File: src/rtl/mul_share_arbiter.sv
// rtl/mul_share_arbiter.sv - round-robin share of one pipelined multiplier with in-order result steering
module mul_share_arbiter #(
  parameter int NUM_REQ   = 2,
  parameter int ID_W      = 3,
  parameter int TAG_DEPTH = 4
) (
  input  logic                    clk,
  input  logic                    rst_n,
  input  logic [NUM_REQ-1:0]      req_valid,
  output logic [NUM_REQ-1:0]      req_ready,
  input  logic [NUM_REQ*32-1:0]   req_rs1,
  input  logic [NUM_REQ*32-1:0]   req_rs2,
  input  logic [NUM_REQ*2-1:0]    req_op,
  input  logic [NUM_REQ*ID_W-1:0] req_id,
  output logic [31:0]             mul_rs1,
  output logic [31:0]             mul_rs2,
  output logic [1:0]              mul_op,
  output logic [ID_W-1:0]         mul_id,
  output logic                    mul_new_request,
  input  logic                    mul_ready,
  input  logic                    mul_done,
  input  logic [ID_W-1:0]         mul_wb_id,
  input  logic [31:0]             mul_rd,
  output logic                    mul_ack,
  output logic [NUM_REQ-1:0]      wb_done,
  output logic [ID_W-1:0]         wb_id,
  output logic [31:0]             wb_rd,
  input  logic [NUM_REQ-1:0]      wb_ack
);

  localparam int PTR_W = $clog2(NUM_REQ);
  localparam int AW    = $clog2(TAG_DEPTH);
  localparam int CW    = AW + 1;

  logic [PTR_W-1:0] r_rr_ptr;
  logic [PTR_W-1:0] r_tag [TAG_DEPTH];
  logic [AW-1:0]    r_wr_ptr;
  logic [AW-1:0]    r_rd_ptr;
  logic [CW-1:0]    r_count;

  logic [NUM_REQ-1:0] w_rot;
  logic               w_any;
  logic [PTR_W:0]     w_sum;
  logic [PTR_W-1:0]   w_gnt;
  logic [PTR_W-1:0]   w_gnt_nxt;
  logic [PTR_W-1:0]   w_owner;
  logic               w_tag_empty;
  logic               w_tag_full;
  logic               w_res_valid;
  logic               w_pop;
  logic               w_issue;

  // bit 0 of the rotated vector is the requester currently holding top priority
  assign w_rot = NUM_REQ'({req_valid, req_valid} >> r_rr_ptr);

  // find the first pending request at or after rr_ptr and map it back to an absolute index
  always_comb begin
    w_any = 1'b0;
    w_sum = '0;
    for (int k = NUM_REQ - 1; k >= 0; k--) begin
      if (w_rot[k]) begin
        w_any = 1'b1;
        w_sum = {1'b0, r_rr_ptr} + (PTR_W+1)'(k);
      end
    end
    if (w_sum >= (PTR_W+1)'(NUM_REQ)) begin
      w_sum = w_sum - (PTR_W+1)'(NUM_REQ);
    end
    w_gnt = w_sum[PTR_W-1:0];
  end

  assign w_gnt_nxt = (w_gnt == PTR_W'(NUM_REQ - 1)) ? '0 : w_gnt + 1'b1;

  assign w_tag_empty = (r_count == '0);
  assign w_tag_full  = (r_count == CW'(TAG_DEPTH));
  assign w_owner     = r_tag[r_rd_ptr];
  assign w_res_valid = mul_done & ~w_tag_empty;

  // steer the in-order result to whoever issued the oldest outstanding op
  always_comb begin
    wb_done = '0;
    for (int i = 0; i < NUM_REQ; i++) begin
      wb_done[i] = w_res_valid && (w_owner == PTR_W'(i));
    end
  end

  assign mul_ack = |(wb_done & wb_ack);
  assign w_pop   = mul_ack;
  assign wb_id   = mul_wb_id;
  assign wb_rd   = mul_rd;

  // a full FIFO may still accept when its head leaves in the same cycle; nothing issues in reset
  assign w_issue         = rst_n & w_any & mul_ready & ~(w_tag_full & ~w_pop);
  assign mul_new_request = w_issue;

  // operand mux tracks the selected requester regardless of whether it issues
  always_comb begin
    req_ready = '0;
    mul_rs1   = '0;
    mul_rs2   = '0;
    mul_op    = '0;
    mul_id    = '0;
    for (int i = 0; i < NUM_REQ; i++) begin
      if (w_any && (w_gnt == PTR_W'(i))) begin
        mul_rs1      = req_rs1[i*32 +: 32];
        mul_rs2      = req_rs2[i*32 +: 32];
        mul_op       = req_op[i*2 +: 2];
        mul_id       = req_id[i*ID_W +: ID_W];
        req_ready[i] = w_issue;
      end
    end
  end

  // priority pointer and FIFO bookkeeping
  always_ff @(posedge clk or negedge rst_n) begin
    if (!rst_n) begin
      r_rr_ptr <= '0;
      r_wr_ptr <= '0;
      r_rd_ptr <= '0;
      r_count  <= '0;
    end else begin
      if (w_issue) begin
        r_rr_ptr <= w_gnt_nxt;
        r_wr_ptr <= r_wr_ptr + 1'b1;
      end
      if (w_pop) begin
        r_rd_ptr <= r_rd_ptr + 1'b1;
      end
      case ({w_issue, w_pop})
        2'b10:   r_count <= r_count + 1'b1;
        2'b01:   r_count <= r_count - 1'b1;
        default: r_count <= r_count;
      endcase
    end
  end

  // owner tag storage needs no reset; only entries below count are ever read
  always_ff @(posedge clk) begin
    if (w_issue) begin
      r_tag[r_wr_ptr] <= w_gnt;
    end
  end

  // a result with no recorded owner means the multiplier and this FIFO are out of step
  a_owned_result: assert property (@(posedge clk) disable iff (!rst_n) !(mul_done && w_tag_empty));

endmodule

File: config.mk
export PLATFORM = ihp-sg13g2
export DESIGN_NAME = mul_share_arbiter
export DESIGN_NICKNAME = d
export VERILOG_FILES = /design/src/rtl/mul_share_arbiter.sv
export SDC_FILE = /design/constraint.sdc
export NUM_CORES = 1
export LEC_CHECK = 0
export BUFFER_PORTS_ARGS = -buffer_cell sg13g2_buf_4
export CAP_MARGIN = 20
export CORE_MARGIN = 20
export CORE_UTILIZATION = 25
export CTS_CLUSTER_DIAMETER = 60
export DETAILED_ROUTE_END_ITERATION = 6
export PLACE_DENSITY_LB_ADDON = 0.25
export SKIP_LAST_GASP = 1
export SLEW_MARGIN = 20
export SYNTH_ARGS = -nofsm -noshare
export SYNTH_HDL_FRONTEND = slang
export SYNTH_SLANG_ARGS = --single-unit
export TNS_END_PERCENT = 50
File: constraint.sdc
create_clock -name clk -period 2.7 [get_ports clk]
set_clock_uncertainty 0.2 [all_clocks]
set_input_delay 0.135 -clock clk [delete_from_list [all_inputs] [get_ports clk]]
set_output_delay 0.135 -clock clk [all_outputs]
set_load 0.03 [all_outputs]
==> results of run 1 <==
## metrics by stage
stage	power [uW]	hold WS [ns]	utilization	area, um2
after floorplan	796	0.0320	-	2770
after global placement	1090	0.0701	0.537	5740
after detailed placement	1110	0.0701	0.537	5740
after CTS	1190	0.0701	0.543	5800
after global routing	1250	0.0702	0.543	5800
final	1180	0.0700	0.543	5800
## final cells by class
type | count | area (um2)
clock buffers | 3 | 43.5
fillers | 644 | 4880
inverters | 76 | 414
multi-input cells | 120 | 1340
flip-flops and latches | 12 | 588
tie cells | 4 | 29.0
repair buffers | 244 | 3380
## power by group
| part | total (uW) | internal, uW | switching (uW) |
|---|---|---|---|
| clock network | 80.8 | 40.9 | 39.6 |
| registers | 402 | 353 | 48.7 |
| logic | 702 | 364 | 338 |
| total | 1180 | 758 | 426 |
## repair_timing
item	CTS	global route
hold endpoints to repair	1	0
setup buffers	0	0
hold buffers	1	0
## metal layers
| layer | vias up | GRT usage | routed length, um | part of all wire |
|---|---|---|---|---|
| Metal5 | - | 0 | 0 | 0 |
| Metal4 | 0 | 0.00263 | 311 | 0.023 |
| Metal3 | 47 | 0.133 | 5940 | 0.43 |
| Metal2 | 1041 | 0.222 | 7500 | 0.55 |
| Metal1 | 1237 | - | - | - |
## worst paths after layout
path,startpoint,end,slack [ns],depth (start not counted)
max,r_rd_ptr[0],req_ready[1],0.78,6
min,mul_rd[2],wb_rd[2],0.07,0
max reg2reg,r_rd_ptr[0],r_tag[1],1.07,5
min reg2reg,r_rd_ptr[1],r_rd_ptr[1],0.09,1
max in group asynchronous,rst_n,r_rr_ptr,2.06,2
min in group asynchronous,rst_n,r_count[2],0.21,2
## flip-flops by register name, indices dropped and copies added, names as in the netlist
register	flops
r_count	3
r_rd_ptr	2
r_rr_ptr	1
r_tag	4
r_wr_ptr	2
## cell families after synthesis
| kind of cell | Yosys count |
|---|---|
| other | 1 |
| XOR/XNOR | 6 |
| AO/OA/AOI/OAI | 79 |
| flip-flops | 12 |
| AND/OR/NAND/NOR | 28 |
| buffers and inverters | 130 |
| multiplexers | 7 |
## synthesized netlist by cell type (all sizes together) (2+ instances only)
| master | n |
|---|---|
| a21oi | 5 |
| a22oi | 71 |
| and2 | 7 |
| buf | 54 |
| dfrbpq | 12 |
| inv | 76 |
| mux2 | 6 |
| nand2 | 3 |
| nand2b | 2 |
| nand3 | 4 |
| nand4 | 3 |
| nor2 | 3 |
| o21ai | 2 |
| or2 | 2 |
| xnor2 | 5 |
==> summary.md, run 1 <==
| Metric | Value |
|---|---|
| # clock sinks | 12 |
| Mux contribution to synthesized area | 0.0542 |
| Fin crit share | 0.710 |
| Die Y | 145 um |
| Fin. max-slew vios | 0 |
| Lkg Pwr | 0.361 uW |
| CTS buffer count | 3 |
| Fraction of layout cells with a size suffix above 1 | 0.488 |
| CTS H-tree depth | 1 |
| Tapcells | 0 |
| Starting Density | 0.257 |
| Fin. Hold Viols | 0 |
| Fmax | 522 MHz |
| XOR/XNOR Fraction of Synth Area | 0.0317 |
| Max Cap Violations | 0 |
| 1st-iter DRT viols | 109 |
| Drt pass-1 iters | 4 |
| Initial antenna violation count | 0 |
| Largest net degree at the start of global routing | 9 |
| Global-route usage over all layers | 0.0865 |
| Die W | 145 um |
| VDD IR max | 4.03 mV |
| Placed insts | 455 |
| Root Driver | buf_4 |
| Global-route wire length before repair | 19600 um |
| Commonest non-fill, non-tap cell in the layout | buf_4 |
| Seq cells post-synth | 12 |
| Final Critical Period | 1.92 ns |
| CP Max Fanout | 7 |
| Post-detail-place hpwl | 12600 um |
| Total core area | 0.0107 mm2 |
| Max-fanout violation count | 0 |
| Diode count | 0 |
| Yosys warning count | 1 |
| Worst slack at placement | 1.00 ns |
| Worst-path cell chain | mux4_1 -> mux2_1 -> o21ai_1 -> and2_1 -> and2_1 -> buf_4 |
| Slowest cell delay on critical path | 0.30 ns |
| RSZ-0062 raised after global routing | false |
| Finished Layout Cells | 459 |
| FP Rows | 27 |
| Worst-Skew Late Latency | 0.18 ns |
| Vias per std cell | 5.07 |
| Drt total wl | 13800 um |
| CTS Buffer Depth | 2 |
| Hold Path Class | in2out |
| Final setup margin | 0.783 ns |
| CP max-delay cell | mux4_1 |
| Startpoint types | flip-flop |
| Post_cts resized | 0 |
| Buf+Inv Stages, Crit Path | 1 |
| # IOs | 291 |
| Routed Antenna Nets | 0 |
| Grt ovf | 0 |
| Yosys cell types | 25 |
| Syn Std Cell Area | 0.00275 mm2 |
| Avg WL per Cell | 30.0 um |
| Family with the most delay on the worst path | multiplexers |
| Final Setup Violations | 0 |
| Setup TNS | 0 ns |
| Input/output buffers | 220 |
| # DRC | 0 |
| Vias in the first global route | 2393 |
| Max_slew headroom | 0.872 |
| # nets final | 642 |
| Reg clk slew, reported paths | 0.05 ns |
| Complex-gate fraction of the synthesized area | 0.309 |
| Synth area leaders | a22oi_1 (28%), dfrbpq_1 (21%), inv_1 (15%), buf_1 (14%), mux2_1 (3.3%) |
| Avg Cell Area, Syn | 10.4 um2 |
| Most used cell, CP | and2_1 |
| Worst EP arrival | 1.58 ns |
| Status | finished, final reports clean |
| CP endpoint kind | primary output |
| Yosys top cell area share | 0.281 |
| Pwr Density | 204 mW/mm2 |
| Most frequent cells in the layout | buf_4 (223), inv_1 (76), a22oi_1 (71) |
| Worst path required time | 2.37 ns |
| Die area | 0.0210 mm2 |
| CTS tree | built |
| Main combinational cell family by area after synthesis | compound AO/OA/AOI/OAI gates |
| Yosys top cell by area | a22oi_1 |
| Post-synthesis simple-gate area fraction | 0.0939 |
| Seq/Total Area, Yosys | 0.214 |
| Top_reg_cell synth | dfrbpq_1 |
| Via Count | 2325 |
| GPL Wtd Cong | 0.658 |
| Post-Synthesis Cells | 263 |
| Kind of critical path | reg2out |
| Worst slew pin tran | 0.320 ns |
| P&R area growth vs syn | 111% |
(Power assumes the default switching activity.)
==> inputs of run 2 (changes only) <==
- ABC_AREA: default -> 1
- clock period: 2.7 -> 1.8 ns (I/O delays scaled with it)
==> run 2 against run 1 <==
  * Via count grew 19%
  * Utilization grew 0.91 points
  * Register-to-register slack lost 0.62 ns
  * Global-route usage grew 0.64 points
  * Power grew 79%
==> summary.md, run 2 <==
| Metric | Value |
|---|---|
| Status | finished, final reports clean |
| WL Metal4 | 183 um (-41%) |
| Buf+Inv Stages, Crit Path | 5 (+4) |
| CTS H-tree depth | 1 (unchanged) |
| Fin. Hold Viols | 0 (unchanged) |
| # DRC | 0 (unchanged) |
| Fraction of layout cells with a size suffix above 1 | 0.427 (-0.0614) |
| # nets final | 776 (+21%) |
| Seq/Total Area, Yosys | 0.178 (-0.0367) |
| Family with the most delay on the worst path | buffers and inverters |
| Final setup margin | 0.0908 ns (-0.692 ns) |
| Pint | 1250 uW (+64%) |
| Total core area | 0.0126 mm2 (+18%) |
| Synth area leaders | o21ai_1 (19%), nand2_1 (19%), dfrbpq_1 (18%), inv_1 (13%), buf_1 (9.2%) |
| Avg Cell Area, Syn | 9.28 um2 (-11%) |
| Reg with most FFs | r_tag |
| Post-detail-place hpwl | 13300 um (+5.5%) |
| Max Cap Violations | 0 (unchanged) |
| 1st-iter DRT viols | 95 (-13%) |
| Wl on Metal2 | 9650 um (+29%) |
| Yosys top cell by area | o21ai_1 |
| Seq cells post-synth | 12 (unchanged) |
| Placed insts | 553 (+22%) |
| Worst-Skew Late Latency | 0.17 ns (about the same) |
| Startpoint types | flip-flop |
| Yosys warning count | 1 (unchanged) |
| Global-route usage over all layers | 0.0930 (+0.00642) |
| Fmax | 585 MHz |
| Post-synth top cells | nand2_1 (88), inv_1 (77), o21ai_1 (71) |
| Max_slew headroom | 0.896 (+0.0239) |
| RSZ-0062 raised after global routing | true |
| Commonest non-fill, non-tap cell in the layout | buf_4 |
| Global-route wire length before repair | 23900 um (+22%) |
| Clock power frac | 0.056 (-0.012) |
| Max reg flops | 4 (unchanged) |
| Largest net degree at the start of global routing | 9 (unchanged) |
| CTS Buffer Depth | 2 (unchanged) |
| Filler Cell Count | 745 (+16%) |
| # IOs | 291 (unchanged) |
| Worst path required time | 1.51 ns (-0.86 ns) |
| VDD IR max | 4.19 mV (+4.1%) |
| Fin util | 0.552 (+0.00908) |
| Initial antenna violation count | 0 (unchanged) |
| Tapcells | 0 (unchanged) |
| Worst EP arrival | 1.42 ns (-0.16 ns) |
| Lkg Pwr | 0.420 uW (+16%) |
| Worst slew pin tran | 0.260 ns (-0.0600 ns) |
| Sequential Area | 588 um2 (unchanged) |
| CTS tree | built |
| Final Critical Period | 1.71 ns |
| Vias in the first global route | 2931 (+22%) |
| # clock sinks | 12 (unchanged) |
| Fin crit share | 0.950 |
| Most used cell, CP | buf_1 |
| FP Rows | 29 (+7.4%) |
| Worst-path cell chain | o21ai_1 -> buf_1 -> buf_1 -> buf_1 -> buf_1 -> o21ai_1 -> buf_4 |
| Metal3 Wirelength | 7210 um (+21%) |
| Root Driver | buf_4 |
| Die Y | 155 um (+7.1%) |
| Grt ovf | 0 (unchanged) |
| Post-Synthesis Cells | 357 (+36%) |
| Comb pwr share | 0.656 (+0.063) |
| Pwr Density | 306 mW/mm2 (+50%) |
| CTS buffer count | 3 (unchanged) |
| Diode count | 0 (unchanged) |
| Sequential fraction of design power | 0.289 (-0.050) |
| GPL Wtd Cong | 0.652 (-0.87%) |
| Avg WL per Cell | 28.7 um (-4.1%) |
| Yosys top cell area share | 0.195 (-0.0862) |
| Top Registers | r_tag x4, r_count x3 |
| Vias per std cell | 4.67 (-7.8%) |
| Routed Antenna Nets | 0 (unchanged) |
| Drt pass-1 iters | 4 (unchanged) |
| Final hold slack | 0.0262 ns (-0.0438 ns) |
| CP Max Fanout | 8 (+1) |
| CP max-delay cell | buf_1 |
| Input/output buffers | 220 (unchanged) |
| Die area | 0.0241 mm2 (+15%) |
| Setup TNS | 0 ns (unchanged) |
| Fin. max-slew vios | 0 (unchanged) |
| Top_reg_cell synth | dfrbpq_1 |
| CP endpoint kind | primary output |
| Syn Std Cell Area | 0.00331 mm2 (+21%) |
| Most common cell in the netlist | nand2_1 |
| Footprint of the multi-input gates | 0.00184 mm2 (+37%) |
| Final Setup Violations | 0 (unchanged) |
| Slowest cell delay on critical path | 0.21 ns (-0.09 ns) |
| Switching pwr | 880 uW (+110%) |
| Starting Density | 0.263 (+0.00609) |
| Die W | 155 um (+7.1%) |
| Worst slack at placement | 0.214 ns (-0.787 ns) |
| P&R area growth vs syn | 110% |
| Drt total wl | 17000 um (+24%) |
| Switching part of the total | 0.414 (+0.0541) |
| Via Count | 2768 (+19%) |
| Finished Layout Cells | 593 (+29%) |
| Max-fanout violation count | 0 (unchanged) |
| Hold Path Class | in2reg |
| Kind of critical path | reg2out |
| Reg2Reg Setup Slack | 0.45 ns (-0.62 ns) |
| Most frequent cells in the layout | buf_4 (223), nand2_1 (88), inv_1 (77) |
| Reg clk slew, reported paths | 0.05 ns (about the same) |
| Yosys cell types | 27 (+8.0%) |
==> run 2: cell types whose count changed after synthesis, sizes merged, moves of 3 or more <==
cell	change
nand2	+94
a22oi	-71
o21ai	+69
nor2	+10
and2	-7
inv	+6
mux2	-6
nor2b	+5
buf	-3
nor3	+3
==> run 2: cells by family after synthesis <==
kind of cell / synth area share
other: 0.00219
flip-flops: 0.178
AND/OR/NAND/NOR: 0.323
AO/OA/AOI/OAI: 0.210
buffers and inverters: 0.265
XOR/XNOR: 0.0219
==> run 2: worst reg2reg max path, stage delays in order (launching register included) <==
cell	delay, ns
dfrbpq_1	0.24
nand2_1	0.09
nand3_1	0.07
nand2_2	0.08
nor3_2	0.10
nor2_2	0.07
nand2b_2	0.03
nand2_2	0.14
inv_4	0.08
nand2_1	0.07
nand2_1	0.04
nand2_1	0.04
==> run 2: path summary, 6_finish.rpt <==
check	startpoint	to	cells past startpoint
min in group asynchronous	rst_n	r_count[2]	2
worst max register to register	r_rd_ptr[0]	r_tag[2]	11
worst min-delay path	wb_ack[1]	r_rd_ptr[0]	4
max in group asynchronous	rst_n	r_wr_ptr[1]	2
worst min register to register	r_tag[0]	r_tag[0]	2
worst max-delay path	r_rr_ptr	mul_rs1[18]	7
==> run 2: repair_timing <==
item | in CTS | in global routing
hold endpoints to repair | 35 | 0
setup buffers | 0 | 2
hold buffers | 35 | 0
gates resized for setup | 0 | 2
endpoints found under the setup margin | 0 | 20
==> run 2: power by group through the flow <==
| stage | Clock (uW) | Combinational (uW) | Sequential [uW] |
|---|---|---|---|
| 2_1_floorplan | 0 | 780 | 598 |
| 5_1_grt | 132 | 1500 | 625 |
| 4_1_cts | 124 | 1400 | 613 |
| 3_3_place_gp | 0 | 1280 | 614 |
| 3_5_place_dp | 0 | 1300 | 618 |
| 6_report | 118 | 1390 | 613 |
==> run 2: final cells by class <==
class,count,area share
clock buffer,3,0.00628
inverter,82,0.0667
multi-input combinational,211,0.265
sequential,12,0.0847
tie,4,0.00418
timing repair buffer,281,0.573
==> run 2: per-stage QoR <==
step	total power [uW]	instance area (um2)
4_1_cts	2140	6920
5_1_grt	2260	6940
2_1_floorplan	1380	3330
3_5_place_dp	1920	6310
3_3_place_gp	1900	6300
6_report	2130	6940
==> run 2: routing by layer <==
metal   up-vias  global-route usage  part of all wire
Metal3       26               0.141              0.42
Metal1     1509                   -                 -
Metal2     1233               0.242              0.57
Metal5        -                   0                 0
Metal4        0             0.00135             0.011
